--- config.mk ---
export PLATFORM = ihp-sg13g2
export DESIGN_NAME = g15_drum_line
export DESIGN_NICKNAME = d
export VERILOG_FILES = /design/src/rtl/g15_pkg.sv /design/src/rtl/g15_line_ram.sv /design/src/rtl/g15_drum_line.sv
export SDC_FILE = /design/constraint.sdc
export NUM_CORES = 2
export LEC_CHECK = 0
export BUFFER_PORTS_ARGS = -buffer_cell sg13g2_buf_2
export CAP_MARGIN = 20
export CORE_UTILIZATION = 40
export DETAILED_ROUTE_END_ITERATION = 10
export SYNTH_ARGS = -nofsm -noshare
export SYNTH_HDL_FRONTEND = slang
export SYNTH_HIERARCHICAL = 1
export SYNTH_SLANG_ARGS = --single-unit
--- constraint.sdc ---
create_clock -name CLOCK -period 2.27 [get_ports CLOCK]
set_input_delay 0.227 -clock CLOCK [delete_from_list [all_inputs] [get_ports CLOCK]]
set_output_delay 0.227 -clock CLOCK [all_outputs]
set_load 0.02 [all_outputs]
--- src/rtl/g15_pkg.sv ---
// g15_pkg: shared constants, host FSM states and width helper for the G-15 drum lines
package g15_pkg;
  localparam int G15_WORD_BITS   = 29;
  localparam int G15_LONG_WORDS  = 108;
  localparam int G15_SHORT_WORDS = 4;
  typedef enum logic [1:0] {H_IDLE, H_WAIT, H_XFER, H_DONE} g15_host_state_t;
  function automatic int g15_w(input int n);
    return n > 1 ? $clog2(n) : 1;
  endfunction
endpackage

--- src/rtl/g15_line_ram.sv ---
// g15_line_ram: 1-bit wide single-port read-before-write store holding one drum line
module g15_line_ram #(
  parameter int DEPTH = 3132,
  parameter int AW    = 12
) (
  input  logic          CLOCK,
  input  logic          rst,
  input  logic          en,
  input  logic          we,
  input  logic [AW-1:0] addr,
  input  logic          d,
  output logic          q
);
  logic mem [DEPTH];
  // storage write; never cleared, contents survive reset like the real drum
  always_ff @(posedge CLOCK)
    if (en && we) mem[addr] <= d;
  // registered read head, holds its value between strobes
  always_ff @(posedge CLOCK)
    if (!rst) q <= 1'b0;
    else if (en) q <= mem[addr];
endmodule

--- src/rtl/g15_drum_line.sv ---
// g15_drum_line: one recirculating drum line with serial CPU port, host word port and sync monitor
module g15_drum_line
  import g15_pkg::*;
#(
  parameter int WORD_BITS = G15_WORD_BITS,
  parameter int WORDS     = G15_LONG_WORDS,
  parameter int LINE_ID   = 0
) (
  input  logic                       CLOCK,
  input  logic                       rst,
  input  logic                       bit_en,
  input  logic                       word_sync,
  input  logic                       wr_gate,
  input  logic                       din,
  output logic                       dout,
  output logic [g15_w(WORDS)-1:0]    word_pos,
  input  logic                       host_req,
  input  logic                       host_we,
  input  logic [6:0]                 host_addr,
  input  logic [WORD_BITS-1:0]       host_wdata,
  output logic [WORD_BITS-1:0]       host_rdata,
  output logic                       host_ack,
  output logic                       host_err,
  output logic                       host_busy,
  output logic [4:0]                 host_line,
  output logic                       sync_err
);
  localparam int N   = WORDS * WORD_BITS;
  localparam int PW  = g15_w(N);
  localparam int IW  = g15_w(WORD_BITS);
  localparam int WPW = g15_w(WORDS);
  g15_host_state_t state, nxt;
  logic [PW-1:0]        bit_ptr, cur_ptr, nxt_ptr;
  logic [IW-1:0]        bit_idx, cur_idx, nxt_idx, rd_idx;
  logic [WPW-1:0]       cur_word, nxt_word;
  logic                 corr, live, accept, bad, at_start, last, xfer, hw, ram_we, ram_d;
  logic                 h_we, col, err_f, rd_v;
  logic [6:0]           h_addr;
  logic [WORD_BITS-1:0] h_wdata;
  assign corr      = bit_en & word_sync & (bit_ptr != '0);
  assign cur_ptr   = corr ? '0 : bit_ptr;
  assign cur_idx   = corr ? '0 : bit_idx;
  assign cur_word  = corr ? '0 : word_pos;
  assign last      = cur_idx == IW'(WORD_BITS - 1);
  assign nxt_ptr   = cur_ptr == PW'(N - 1) ? '0 : cur_ptr + 1'b1;
  assign nxt_idx   = last ? '0 : cur_idx + 1'b1;
  assign nxt_word  = !last ? cur_word : cur_word == WPW'(WORDS - 1) ? '0 : cur_word + 1'b1;
  assign live      = (state == H_WAIT) | (state == H_XFER);
  assign accept    = (state == H_IDLE) & host_req;
  assign bad       = int'(host_addr) >= WORDS;
  assign at_start  = (cur_idx == '0) & (7'(cur_word) == h_addr);
  assign hw        = xfer & h_we;
  assign ram_we    = wr_gate | hw;
  assign ram_d     = wr_gate ? din : h_wdata[cur_idx];
  assign host_busy = state != H_IDLE;
  assign host_line = 5'(LINE_ID);
  g15_line_ram #(.DEPTH(N), .AW(PW)) u_ram (
    .CLOCK (CLOCK),
    .rst   (rst),
    .en    (bit_en & rst),
    .we    (ram_we),
    .addr  (cur_ptr),
    .d     (ram_d),
    .q     (dout)
  );
  // host FSM state register
  always_ff @(posedge CLOCK)
    if (!rst) state <= H_IDLE;
    else state <= nxt;
  // host FSM next state; a realignment while a transfer is pending aborts it
  always_comb begin
    nxt  = state;
    xfer = 1'b0;
    if (accept) nxt = bad ? H_DONE : H_WAIT;
    else if (live & corr) nxt = H_DONE;
    else if (bit_en & ((state == H_XFER) | ((state == H_WAIT) & at_start))) begin
      xfer = 1'b1;
      nxt  = last ? H_DONE : H_XFER;
    end
    else if (state == H_DONE) nxt = H_IDLE;
  end
  // request latches and error flags, meaningful only between accept and ack
  always_ff @(posedge CLOCK) begin
    if (accept) begin
      h_we    <= host_we;
      h_addr  <= host_addr;
      h_wdata <= host_wdata;
    end
    col   <= accept ? 1'b0 : col | (hw & wr_gate);
    err_f <= accept ? bad : err_f | (live & corr);
  end
  // head position, sync monitor, read capture one cycle behind the RAM and ack pulse
  always_ff @(posedge CLOCK) begin
    if (!rst) begin
      bit_ptr    <= '0;
      bit_idx    <= '0;
      word_pos   <= '0;
      sync_err   <= 1'b0;
      host_ack   <= 1'b0;
      host_err   <= 1'b0;
      host_rdata <= '0;
      rd_v       <= 1'b0;
    end else begin
      host_ack <= state == H_DONE;
      host_err <= (state == H_DONE) & (err_f | col);
      rd_v     <= xfer & ~h_we;
      rd_idx   <= cur_idx;
      sync_err <= sync_err | corr;
      if (accept) host_rdata <= '0;
      else if (rd_v) host_rdata[rd_idx] <= dout;
      if (bit_en) begin
        bit_ptr  <= nxt_ptr;
        bit_idx  <= nxt_idx;
        word_pos <= nxt_word;
      end
    end
  end
endmodule

# Yosys cells after proc, flatten, opt, wreduce, memory -nomap -nowiden
# Memory sizes are Yosys's and may differ from the RTL's. A register that Yosys moved wholly into a read port is not among the register bits.
# Index checks and enable logic that the tools add are counted.
# Widths: inputs -> output; s select.
# totals
input_bits	44
ram_bits	3132
out_inout_bits	46
reg_bits	103
latchBits	0
elab_cells	85
rom_bits	0
memories	1
# classes
n_addsub	3
eq_ne	7
muxes	25
shift	0
n_reduce_logical	9
multipliers	0
bitwise	21
div	0
n_lt_le_gt_ge	4
# mem_list
memory	depth	width	rd	rd_clocked_by_memory_dff	wr	line_no	rtl
u_ram.mem	3132	1	1	1	1	g15_line_ram.sv:14	logic mem [DEPTH];
# ops
operator	n
$bwmux 29	1
$mux 12	2
$mux 7	3
$add 12x1->12 const B	1
$and 1x1->1	12
$eq 12x12->1 const B	1
$lt 5x6->1 const B	2
$reduce_bool 12->1	1
$mux 1	10
$mux 2	5
$mux 5	2
$add 7x1->7 const B	1
$eq 7x7->1	1
$eq 7x7->1 const B	1
$ge 7x7->1 const B	1
$or 1x1->1	7
$add 5x1->5 const B	1
$bmux 1 s5	1
$demux 1 s5	1
$eq 5x5->1 const B	1
$ge 5x1->1 const B	1
$logic_not 5->1	1
$eq 2x2->1 const B	2
$reduce_bool 4->1	1
7 further kinds	9

# Depth between registers and ports, before layout
# logic_depth
depth_word	16
depth_mapped	21
mapped_depth_nobuf	13

# Modules after synthesis
# The synthesis kept the hierarchy.
# modules_own_cells
mod	area_per_inst_um2	cells_each	seq_area_each_um2	instances
g15_line_ram	289828.1	13929	153481.9	1
g15_drum_line	10534.1	623	5045.8	1

# Worst setup path before layout
# OpenSTA, ideal clock, no wires.
# synth_path
kind	input -> register
from	in word_sync
to	reg u_ram.q, read port of u_ram.mem
arrival_time_ns	2.218
setup_ns	0.127
setup_slack_ns	-0.075
path_stages	20
path_cell_list	buf_2 -> nand2_1 -> buf_1 -> and2_1 -> buf_8 -> and2_2 -> buf_8 -> and2_2 -> buf_8 -> buf_16 -> buf_8 -> a22oi_1 -> nand3_1 -> a221oi_1 -> and2_1 -> a21oi_1 -> nor4_1 -> a21oi_1 -> nor4_2 -> a21oi_1
# synth_via
elab_chain_len	3
# synth_rtl
item	line_no	rtl
from (decl)	g15_drum_line.sv:12	input logic word_sync,
$and 1x1->1 (2 in series)	g15_drum_line.sv:40	assign corr = bit_en & word_sync & (bit_ptr != '0);
$mux 12	g15_drum_line.sv:41	assign cur_ptr = corr ? '0 : bit_ptr;
net cur_ptr[1]	g15_drum_line.sv:33	logic [PW-1:0] bit_ptr, cur_ptr, nxt_ptr;
to (decl)	g15_line_ram.sv:12	output logic q
# The timed path passes the listed nets, and every way through them passes these cells.
# A chain may end at the register's enable or synchronous reset.

# Worst setup path after layout
# layout_path
from	reg bit_ptr[2]
to	reg u_ram.q, read port of u_ram.mem
# layout_via
elab_chain_len	3
# layout_rtl
item	line_no	rtl
from (decl)	g15_drum_line.sv:33	
from (signal assigned)	g15_drum_line.sv:112	bit_ptr <= nxt_ptr;
$reduce_bool 12->1	g15_drum_line.sv:40	
$and 1x1->1	g15_drum_line.sv:40	
$mux 12 *	g15_drum_line.sv:41	
net cur_ptr[2]	g15_drum_line.sv:33	
# The timed path passes the listed nets; every way through them passes the cells marked *.

==> results.json <==
{
  "netlist_area_um2": 300000,
  "crit_fanout": 7,
  "root_buffer": "buf_16",
  "core_area_um2": 746000,
  "drt_iter0_drc": 10185,
  "syn_inst": 14552,
  "synth_top_cells_by_count": "mux2_1 (3731), dfrbpq_1 (3236), nand2_1 (3162)",
  "total_power_w": 0.137,
  "gp_congestion": 0.512,
  "track_usage": 0.137,
  "clock_sinks": 3236,
  "final_area_um2": 394000,
  "clk_pin_slew_ns": 0.03,
  "fp.dieArea_um2": 813000,
  "outcome": "finished with violations",
  "crit_family": "buffers and inverters",
  "period_needed_ns": 3.69,
  "synth_top_cell_area_share": 0.528,
  "n_fill_cell": 38622,
  "setup-violations-final": 3133,
  "remaining_drc_errors": 0,
  "yosysMostFrequentCell": "mux2_1",
  "nNetsFinal": 20469,
  "std_cell_rows": 228,
  "clk_latency_ns": 0.54,
  "syn_area_per_cell_um2": 20.6,
  "antenna_found_initial": 12,
  "violations": "fanout limit, setup timing",
  "slowest_delay_ns": 0.39,
  "finalCritPeriodShare": 1.63,
  "initial_core_util": 0.403,
  "io_pins": 90,
  "p_leak_nw": 25500,
  "worstPathCellList": "and2_2 > buf_8 > buf_16 > buf_1 > nor3_1 > buf_8 > buf_2 > buf_2 > buf_1 > a22oi_1 > nand4_1 > a22oi_1 > and4_1 > a21oi_1 > a21oi_1 > nand4_1 > buf_4 > a221oi_1 > buf_2 > a21oi_1",
  "synth_warnings": 4,
  "final-hold-violation-count": 0,
  "first_pass_iters": 7,
  "skew_ns": 0.0177,
  "seq_area_um2": 159000,
  "cts_tree": "built",
  "cap_violations": 0,
  "tap_cells": 0,
  "maxSlewHeadroom": 0.731,
  "numPortBuffers": 84,
  "routed-via-count": 130082,
  "ant_nets": 0,
  "seq_area_frac_synth": 0.528,
  "worst_setup_path_start_kind": "register",
  "rsz0062_at_grt": "yes",
  "grt.overflow.total": 0,
  "viasPerCell": 6.36,
  "grt_pass1_vias": 128844,
  "grt_pass1_wl_um": 1230000,
  "worst-path-buf-inv": 9,
  "multi_input_area_um2": 124000,
  "area.growth.synth_to_final_pct": 31.3,
  "vdd_drop_max_mv": 24.6,
  "crit_path_top_delay_cell": "nand4_1",
  "drive_above_1_share": 0.171,
  "fin_cells": 20469,
  "utilization": 0.528,
  "cp-end-kind": "register",
  "dp_hpwl_um": 693000,
  "max_freq_ghz": 0.271,
  "finalWorstSetupSlack_ns": -1.42,
  "synth_area_leaders": "dfrbpq_1 (53%), mux2_1 (23%), nand2_1 (7.6%), a22oi_1 (3.0%), buf_2 (1.9%)",
  "clockBufferDepth": 4,
  "cp.arrival_ns": 4.08,
  "postPlaceCellArea_um2": 360000,
  "cts_buffers": 474,
  "yosysTopAreaCell": "dfrbpq_1",
  "drv_fanout": 4,
  "synthFlopType": "dfrbpq_1",
  "wl_um": 908000,
  "htree_levels": 6,
  "grt_max_degree": 17,
  "ys_ff_latch": 3236,
  "hold_path_class": "in -> reg",
  "dpl.cell_count": 19725,
  "slew_viol_final": 0,
  "routedWlPerCell_um": 44.3,
  "dieHeight_um": 902,
  "p_per_area_nw_per_um2": 348,
  "worstSetupPathType": "reg -> reg",
  "cp.required_ns": 2.66,
  "die_w_um": 902,
  "tightestPinTransition_ns": 0.674,
  "synthDistinctLibCells": 41
}
## registers in the layout, indices dropped and copies added, names as in the netlist
register	flops
err_f	1
h_we	1
h_addr	7
bit_idx	5
sync_err	1
u_ram/q	1
host_rdata	29
col	1
h_wdata	29
word_pos	7
rd_idx	5
host_ack	1
bit_ptr	12
u_ram/mem	3132
host_err	1
state	2
rd_v	1
## where the power goes
part	switching, W	internal (W)
Combinational	0.00467	0.00359
Clock	0.0182	0.0330
Sequential	0.000116	0.0776
Total	0.0230	0.114
## worst min-delay path, stage by stage
cell and delay (ns):
buf_2 0.07, buf_1 0.09, buf_1 0.19, nand4_1 0.09, a21oi_1 0.06
## final cells by class
type,count,area share
tie cells,3241,0.0596
flip-flops and latches,3236,0.402
clock buffers,517,0.0595
inverters,38,0.000584
repair buffers,3802,0.163
clock inverters,1,0.0000276
diodes,2,0.0000276
multi-input cells,9632,0.315
## timing repair
item,4_1_cts,5_1_grt
setup buffers,102,113
gates cloned,0,0
resized for setup,332,624
endpoints found under the setup margin,3132,3137
pin swaps,37,56
endpoints found under the hold margin,62,0
hold buffers,42,0
## routing by layer
metal	track usage	wire [µm]	up-vias
Metal2	0.309	422000	62140
Metal5	0.000880	3280	-
Metal4	0.0104	59300	219
Metal3	0.235	424000	5398
Metal1	-	-	62325
## kinds of logic (layout without fill, tap and decap cells)
group,Yosys count,in the layout,share of synthesized area
AOI/OAI and AO/OA,1569,1569,0.0576
xor gates and xnor gates,2,2,0.0000967
buffers and inverters,1681,4358,0.0631
DFF,3236,3236,0.528
muxes,3876,3876,0.244
other,3,3243,0.0000725
and+or+nand+nor,4185,4185,0.108
## per-stage QoR
step | setup WS (ns) | hold WS [ns] | TNS, ns
3_5_place_dp | -1.97 | 0.278 | -1929.12
6_report | -1.42 | 0.234 | -1039.91
2_1_floorplan | 0.0109 | 0.261 | 0
3_3_place_gp | -2.00 | 0.281 | -1842.74
5_1_grt | -1.54 | 0.0303 | -1798.28
4_1_cts | -1.36 | 0.00679 | -855.53
## layout by cell type, fill, tap and decap left out, types with 12 or more instances in the layout
master         synthesis  layout
o21ai_1              255     255
nor4_1                20      20
a221oi_1             257     257
nand2_2                1     329
mux2_1              3731    3731
dlygate4sd3_1          0      42
buf_2                631     702
buf_8                171     976
a21oi_1              172     170
buf_1                526    1223
a22oi_1              836     836
mux4_1               145     145
nand3_1              150     150
nor2_2                 1      57
inv_1                 35      35
and3_1                22      22
nor2b_2                1      27
and2_1                90      86
tiehi                  2    3236
nand2_1             3162    2834
nor3_1                29      27
nand3b_1              12      12
nor2b_1              188     162
buf_4                296     444
a21o_1                49      49
nand4_1              116     116
buf_16                19     932
and4_1                13      12
nor2_1               268     212
or2_1                 13      13
nand2b_1              80      80
dfrbpq_1            3236    3235
## worst paths after layout
path / start / to / slack [ns] / cells past startpoint
worst max-delay path: bit_ptr[2] / u_ram/q / -1.42 / 20
worst min-delay path: bit_en / state[1] / 0.23 / 5
worst max register to register: bit_ptr[2] / u_ram/q / -1.42 / 20
worst min register to register: err_f / err_f / 0.28 / 2
(Power assumes the default switching activity.)
